**src/rtl/thor2023_pma_checker_pkg.sv**
```systemverilog
// Shared types for the physical-memory-attribute checker.
//   pma_cause_t : 3-bit fault cause reported with every response
//   pma_acc_t   : 2-bit access type carried with every request
//   RWX_*       : bit positions inside a region attribute rwx nibble
//   REGION_AT   : per-operating-mode attribute entry (rwx + dev_type)
//   REGION      : region record returned by the active-region selector
package thor2023_pma_checker_pkg;

   typedef enum logic [2:0] {
      PMA_NONE      = 3'd0,
      PMA_RGN_ERR   = 3'd1,
      PMA_NO_ACCESS = 3'd2,
      PMA_RD_VIOL   = 3'd3,
      PMA_WR_VIOL   = 3'd4,
      PMA_EX_VIOL   = 3'd5,
      PMA_BAD_ACC   = 3'd6
   } pma_cause_t;

   typedef enum logic [1:0] {
      PMA_ACC_RD  = 2'd0,
      PMA_ACC_WR  = 2'd1,
      PMA_ACC_EX  = 2'd2,
      PMA_ACC_RSV = 2'd3
   } pma_acc_t;

   localparam int unsigned RWX_C = 3;   // cacheable
   localparam int unsigned RWX_R = 2;   // readable
   localparam int unsigned RWX_W = 1;   // writable
   localparam int unsigned RWX_X = 0;   // executable

   // dev_type value marking a region that may not be touched at all
   localparam logic [7:0] DEV_NO_ACCESS = 8'hFF;

   typedef struct packed {
      logic [7:0] dev_type;
      logic [3:0] rwx;
   } REGION_AT;

   // One attribute entry per operating mode, indexed by om
   typedef struct packed {
      REGION_AT [3:0] at;
   } REGION;

endpackage

```
**src/rtl/thor2023_pma_perm.sv**
```systemverilog
// Combinational permission decode for one access against one attribute entry.
// Shared with the instruction-fetch path.
//   at         : attribute entry already selected for the operating mode
//   region_err : selector reported an error for this region
//   acc        : access type
//   cause      : highest-priority cause (RGN_ERR > NO_ACCESS > BAD_ACC > R/W/X)
//   fault      : cause != NONE
//   cacheable  : rwx cacheable bit, reported regardless of fault
module thor2023_pma_perm
   import thor2023_pma_checker_pkg::*;
(
   input  REGION_AT   at,
   input  logic       region_err,
   input  pma_acc_t   acc,
   output pma_cause_t cause,
   output logic       fault,
   output logic       cacheable
);

   always_comb begin
      cause = PMA_NONE;
      if (region_err) begin
         cause = PMA_RGN_ERR;
      end else if (at.dev_type == DEV_NO_ACCESS) begin
         cause = PMA_NO_ACCESS;
      end else begin
         case (acc)
            PMA_ACC_RD: if (!at.rwx[RWX_R]) cause = PMA_RD_VIOL;
            PMA_ACC_WR: if (!at.rwx[RWX_W]) cause = PMA_WR_VIOL;
            PMA_ACC_EX: if (!at.rwx[RWX_X]) cause = PMA_EX_VIOL;
            default:    cause = PMA_BAD_ACC;
         endcase
      end
   end

   assign fault     = (cause != PMA_NONE);
   assign cacheable = at.rwx[RWX_C];

endmodule

```
**config.mk**
```make
export PLATFORM = asap7
export DESIGN_NAME = thor2023_pma_perm
export DESIGN_NICKNAME = d
export VERILOG_FILES = /design/src/rtl/thor2023_pma_checker_pkg.sv /design/src/rtl/thor2023_pma_perm.sv
export SDC_FILE = /design/constraint.sdc
export NUM_CORES = 1
export LEC_CHECK = 0
export BUFFER_PORTS_ARGS = -buffer_cell BUFx2_ASAP7_75t_R
export CORE_AREA = 2.5 2.5 6.6 6.8
export CORNER = WC
export DETAILED_ROUTE_END_ITERATION = 8
export DIE_AREA = 0 0 9.1 9.3
export PLACE_DENSITY = 0.45
export SYNTH_ARGS = -nofsm -noshare
export SYNTH_HDL_FRONTEND = slang
export SYNTH_SLANG_ARGS = --single-unit
export TNS_END_PERCENT = 5
```
**constraint.sdc**
```tcl
# times in ps, capacitances in fF
create_clock -name vclk -period 130
set_clock_uncertainty 15 [all_clocks]
set_input_delay 0 -clock vclk [all_inputs]
set_output_delay 0 -clock vclk [all_outputs]
set_load 2 [all_outputs]
```
==> impl_results.rst, run 1 <==
.. list-table::
   :header-rows: 1

   * - Metric
     - Value
   * - Total via count after detailed routing
     - 304
   * - Run status
     - complete, but fails checks
   * - Area of the core
     - 16.4 um^2
   * - Top post-synthesis cells by area
     - NAND2x1_ASAP7_75t_R, AOI21x1_ASAP7_75t_R, OA211x2_ASAP7_75t_R
   * - Post-synthesis instance area
     - 1.90 um^2
   * - Final GP Congestion
     - 0.441
   * - DRC errors left
     - 0
   * - Final Instance Count excl. Fillers
     - 75
   * - Data required time at the worst endpoint
     - 115 ps
   * - Max Transition Viols Final
     - 0
   * - Boundary pin count
     - 20
   * - Maximum achievable frequency
     - 5.59 GHz
   * - Setup crit end kind
     - output port
   * - Sum of overflow across all layers after global routing
     - 0
   * - Number of nets still failing antenna checks after routing
     - 0
   * - Normalized max-slew margin
     - 88.9%
   * - Area fraction of the dominant cell type after synthesis
     - 13.8%
   * - Inserted Diodes
     - 0
   * - Fraction of layout instances using a drive strength above 1
     - 71.1%
   * - Reported max-cap violation count
     - 0
   * - Footprint of the multi-input gates
     - 1.66 um^2
   * - Post-synthesis to final-layout area growth
     - 202%
   * - Startpoint Class
     - input pin
   * - Crit share post-route
     - 138%
   * - Setup repair after global routing missed its margin
     - yes
   * - Number of rows created at floorplan
     - 15
   * - Vias per Instance
     - 4.05
   * - Max IR drop VDD
     - 0.00101 V
   * - Synthesized Nets
     - 35
   * - Crit Path Class
     - in -> out
   * - X dimension of the die
     - 9.10 um
   * - # fillers
     - 92
   * - # clk buffers
     - 0
   * - Mean instance size in the synthesized netlist
     - 0.0948 um^2
   * - Total of warnings raised by yosys
     - 1
   * - Final standard cell area without fillers
     - 5.73 um^2
   * - WL M3
     - 50 um
   * - Final setup fails
     - 4
   * - Sequential Area
     - 0 um^2
   * - Routed WL
     - 107 um
   * - Per-cell routed wire length
     - 1.43 um
   * - Pin count of the biggest net entering global routing
     - 5
   * - Power Dens Cells
     - 5260 mW/mm^2
   * - Iter 0 DRT Violations
     - 0
   * - Routed M4 length
     - 10 um
   * - Post-synthesis instance total
     - 20
   * - Number of global-route vias before repair
     - 350
   * - Die height
     - 9.30 um
   * - Transition time at the pin with the least slew margin
     - 35.5 ps
   * - M2 layer wirelength in the final routing
     - 17 um
   * - Slack of the critical path
     - -48.8 ps
   * - Cell accounting for the most synthesized area
     - NAND2x1_ASAP7_75t_R
   * - Clock period minus final worst setup slack
     - 179 ps
   * - Violated checks
     - setup timing
   * - Most used cells in the layout excluding fill and tap cells
     - BUFx2_ASAP7_75t_R, BUFx6f_ASAP7_75t_R, BUFx3_ASAP7_75t_R
   * - Sequential cell count of the final layout
     - 0
   * - Final Hold Violating Endpoints
     - 0
   * - Fin util
     - 34.9%
   * - Starting density of the core
     - 11.6%
   * - Leakage
     - 73.5 nW
   * - Global-route wire length before repair
     - 157 um
   * - Global-route total usage across every layer
     - 1.47%
   * - Inst Count DP
     - 73
   * - Unique masters post-synth
     - 11
   * - Final nets
     - 62
   * - DR pass1 iterations
     - 1
   * - Post-DP HPWL
     - 90.9 um
   * - Pre-CTS worst setup slack
     - -73.4 ps
   * - Worst Path Max Fanout
     - 2
   * - Placement Cell Area
     - 4.45 um^2
   * - Setup TNS
     - -167 ps
   * - Data arrival at the endpoint of the critical path
     - 164 ps
   * - Die ar.
     - 84.6 um^2
   * - Fraction of the yosys area taken by sequential cells
     - 0%
   * - IO buf count
     - 18
   * - Path category of the worst min-delay check
     - in -> out
[metal layers]
metal | global-route usage [%] | part of all wire (%)
M2 | 1.31 | 16
M7 | 0 | 0
M5 | 2.06 | 27
M3 | 3.00 | 47
M4 | 0.943 | 9.3
M6 | 0 | 0
[final cells by class]
| class | instances | area share [%] |
|---|---|---|
| multi-input cells | 16 | 29.0 |
| repair buffers | 26 | 52.4 |
| well taps | 30 | 15.3 |
| inverters | 3 | 3.31 |
[final timing paths]
kind	endpoint	cells past startpoint	from
max	fault	5	at[1]
min	cacheable	1	at[3]
[through the flow]
| step | hold slack, ps | power, mW |
|---|---|---|
| 3_5_place_dp | -15.0 | 0.0207 |
| 4_1_cts | 11.7 | 0.0271 |
| 3_3_place_gp | -15.0 | 0.0206 |
| 6_report | 11.6 | 0.0302 |
| 2_1_floorplan | -3.34 | 0.00898 |
| 5_1_grt | 12.9 | 0.0316 |
[critical path: stages]
cell and delay (ps):
BUFx3_ASAP7_75t_R 21, NAND2x1_ASAP7_75t_R 12, OA211x2_ASAP7_75t_R 54, OR3x1_ASAP7_75t_R 46, BUFx3_ASAP7_75t_R 31
[what timing repair did]
action	CTS	global route
gates resized for setup	29	11
hold endpoints to repair	1	0
pin swaps	4	6
hold buffers	1	0
setup buffers	1	0
endpoints found under the setup margin	4	4
[power breakdown]
part | total, mW | leakage [nW] | switching, mW | internal, mW
registers | 0 | 0 | 0 | 0
clock network | 0 | 0 | 0 | 0
logic | 0.0302 | 73.5 | 0.00953 | 0.0206
[Yosys cell counts]
cell type,instances
OA211x2_ASAP7_75t_R,2
AND4x1_ASAP7_75t_R,2
NAND2x1_ASAP7_75t_R,3
AOI211x1_ASAP7_75t_R,1
OA21x2_ASAP7_75t_R,2
OR3x1_ASAP7_75t_R,2
BUFx2_ASAP7_75t_R,1
AO21x1_ASAP7_75t_R,2
AOI21x1_ASAP7_75t_R,2
INVx1_ASAP7_75t_R,2
INVx3_ASAP7_75t_R,1
[cell families after synthesis]
kind of cell           count (synthesis)  synth area share (%)
AO/OA/AOI/OAI                          9                  53.8
buffers and inverters                  4                  12.3
AND/OR/NAND/NOR                        7                  33.8
Note: power is estimated with default switching activity, not from simulation.
==> inputs of run 2 (changes only) <==
PLACE_DENSITY = 0.43   (was 0.45)
clock period = 180 ps   (was 130 ps; I/O delays follow)
==> run 2 against run 1 <==
Against the previous run:
- the flow now finishes without violations
- worst hold slack got worse by 0.72 ps
- combinational power is 37% lower
- first-iteration DRC count is 3 higher
- sequential share of layout area unchanged
- non-clock buffer count shrank 1
- core utilization fell by 2.9 points
- power decreased by 37%
- die area is the same
- critical endpoint unchanged
==> impl_results.rst, run 2 (synthesis gave the netlist of run 1 again) <==
.. list-table::
   :header-rows: 1

   * - Metric
     - Value
   * - Pin count of the biggest net entering global routing
     - 5 (unchanged)
   * - IO buf count
     - 18 (unchanged)
   * - Most common cell after layout, fill and taps aside
     - BUFx2_ASAP7_75t_R
   * - Crit share post-route
     - 99.7%
   * - Boundary pin count
     - 20 (unchanged)
   * - Fraction of layout instances using a drive strength above 1
     - 70.5% (-0.66 points)
   * - Inserted Diodes
     - 0 (unchanged)
   * - DR pass1 iterations
     - 2 (+1)
   * - Worst hold-check slack
     - 10.9 ps (-0.721 ps)
   * - Final nets
     - 61 (-1.6%)
   * - Post-DP HPWL
     - 88.3 um (-2.9%)
   * - Routed WL
     - 97 um (-9.3%)
   * - Sequential cell count of the final layout
     - 0 (unchanged)
   * - Starting density of the core
     - 11.6% (unchanged)
   * - Most used cells in the layout excluding fill and tap cells
     - BUFx2_ASAP7_75t_R, BUFx6f_ASAP7_75t_R, BUFx4f_ASAP7_75t_R
   * - Cell type group with the largest total delay on the critical path
     - buffers and inverters
   * - Die height
     - 9.30 um (unchanged)
   * - Final Instance Count excl. Fillers
     - 74 (-1.3%)
   * - Sum of overflow across all layers after global routing
     - 0 (unchanged)
   * - Max IR drop VDD
     - 0.000701 V (-30%)
   * - Post-synthesis to final-layout area growth
     - 177%
   * - Reported max-cap violation count
     - 0 (unchanged)
   * - Transition time at the pin with the least slew margin
     - 36.1 ps (+0.527 ps)
   * - Normalized max-slew margin
     - 88.7% (-0.16 points)
   * - DRC errors left
     - 0 (unchanged)
   * - Clock period minus final worst setup slack
     - 179 ps
   * - Max Transition Viols Final
     - 0 (unchanged)
   * - Cell with the largest stage delay on the worst path
     - OA211x2_ASAP7_75t_R
   * - Data required time at the worst endpoint
     - 165 ps (+50 ps)
   * - Global-route wire length before repair
     - 145 um (-7.6%)
   * - Run status
     - complete, no violations
   * - Placement Cell Area
     - 4.37 um^2 (-1.6%)
   * - Worst Path Max Fanout
     - 4 (+2)
   * - Number of global-route vias before repair
     - 326 (-6.9%)
   * - Crit. path cell count
     - 5 (unchanged)
   * - Setup repair after global routing missed its margin
     - yes
   * - Crit Path Class
     - in -> out
   * - Path category of the worst min-delay check
     - in -> out
   * - Final Hold Violating Endpoints
     - 0 (unchanged)
   * - Number of nets still failing antenna checks after routing
     - 0 (unchanged)
   * - Crit path launch
     - acc[1]
   * - Inst Count DP
     - 72 (-1.4%)
   * - Maximum achievable frequency
     - 5.57 GHz
   * - Cells along the critical path
     - BUFx4f -> INVx3 -> OA211x2 -> OR3x1 -> BUFx3
   * - Pwr Total
     - 0.0190 mW (-37%)
   * - Area of the core
     - 16.4 um^2 (unchanged)
   * - Final GP Congestion
     - 0.439 (-0.48%)
   * - Iter 0 DRT Violations
     - 3 (+3)
   * - Setup crit end kind
     - output port
   * - Vias per Instance
     - 3.84 (-5.3%)
   * - Data arrival at the endpoint of the critical path
     - 164 ps (about the same)
   * - Total via count after detailed routing
     - 284 (-6.6%)
   * - X dimension of the die
     - 9.10 um (unchanged)
   * - Buffering stage count on the worst path with inverters included
     - 3 (+1)
   * - Termination of the worst setup path
     - fault
   * - Startpoint Class
     - input pin
   * - Sequential Area
     - 0 um^2 (unchanged)
   * - # fillers
     - 102 (+11%)
   * - Power Dens Cells
     - 3620 mW/mm^2 (-31%)
   * - Maximum single-stage delay on the critical path
     - 54 ps (about the same)
   * - Leakage
     - 61.0 nW (-17%)
   * - Final setup fails
     - 0 (-4)
   * - Per-cell routed wire length
     - 1.31 um (-8.1%)
   * - Final standard cell area without fillers
     - 5.25 um^2 (-8.4%)
   * - Footprint of the multi-input gates
     - 1.66 um^2 (unchanged)
   * - Global-route total usage across every layer
     - 1.36% (-0.11 points)
   * - Number of rows created at floorplan
     - 15 (unchanged)
   * - Die ar.
     - 84.6 um^2 (unchanged)
   * - # clk buffers
     - 0 (unchanged)
   * - Fin util
     - 32.0% (-2.9 points)
run 2: layer usage:
metal / track usage (%) / routed length (um)
M2: 1.65 / 21
M3: 2.57 / 40
M4: 1.09 / 15
M5: 1.48 / 21
M6: 0 / 0
M7: 0 / 0
run 2: worst min path at each step:
stage,startpoint,depth (start not counted),end
2_1_floorplan,region_err,1,cause[1]
3_3_place_gp,at[3],0,cacheable
3_5_place_dp,at[3],0,cacheable
4_1_cts,at[3],1,cacheable
5_1_grt,at[3],1,cacheable
6_report,at[3],1,cacheable
run 2: cell type report:
type | count | area share, %
Inverter | 3 | 3.33
Tap cell | 30 | 16.7
Multi-Input combinational cell | 16 | 31.7
Timing Repair Buffer | 25 | 48.3
run 2: report_power, final:
part	internal [mW]	switching [mW]
registers	0	0
clock network	0	0
logic	0.0124	0.00651
run 2: timing repair:
item                       CTS  global route
setup buffers                1             0
resized for setup           23             6
setup endpoints to repair    4             4
pin swaps                    4             4
hold endpoints to repair     1             0
hold buffers                 1             0
run 2: through the flow:
| step | TNS, ps | setup slack, ps |
|---|---|---|
| after global routing | -12.2 | -6.14 |
| after detailed placement | -63.6 | -22.9 |
| after global placement | -61.2 | -22.0 |
| after floorplan | 0 | 43.8 |
| after CTS | -4.89 | -3.42 |
| final | 0 | 0.560 |
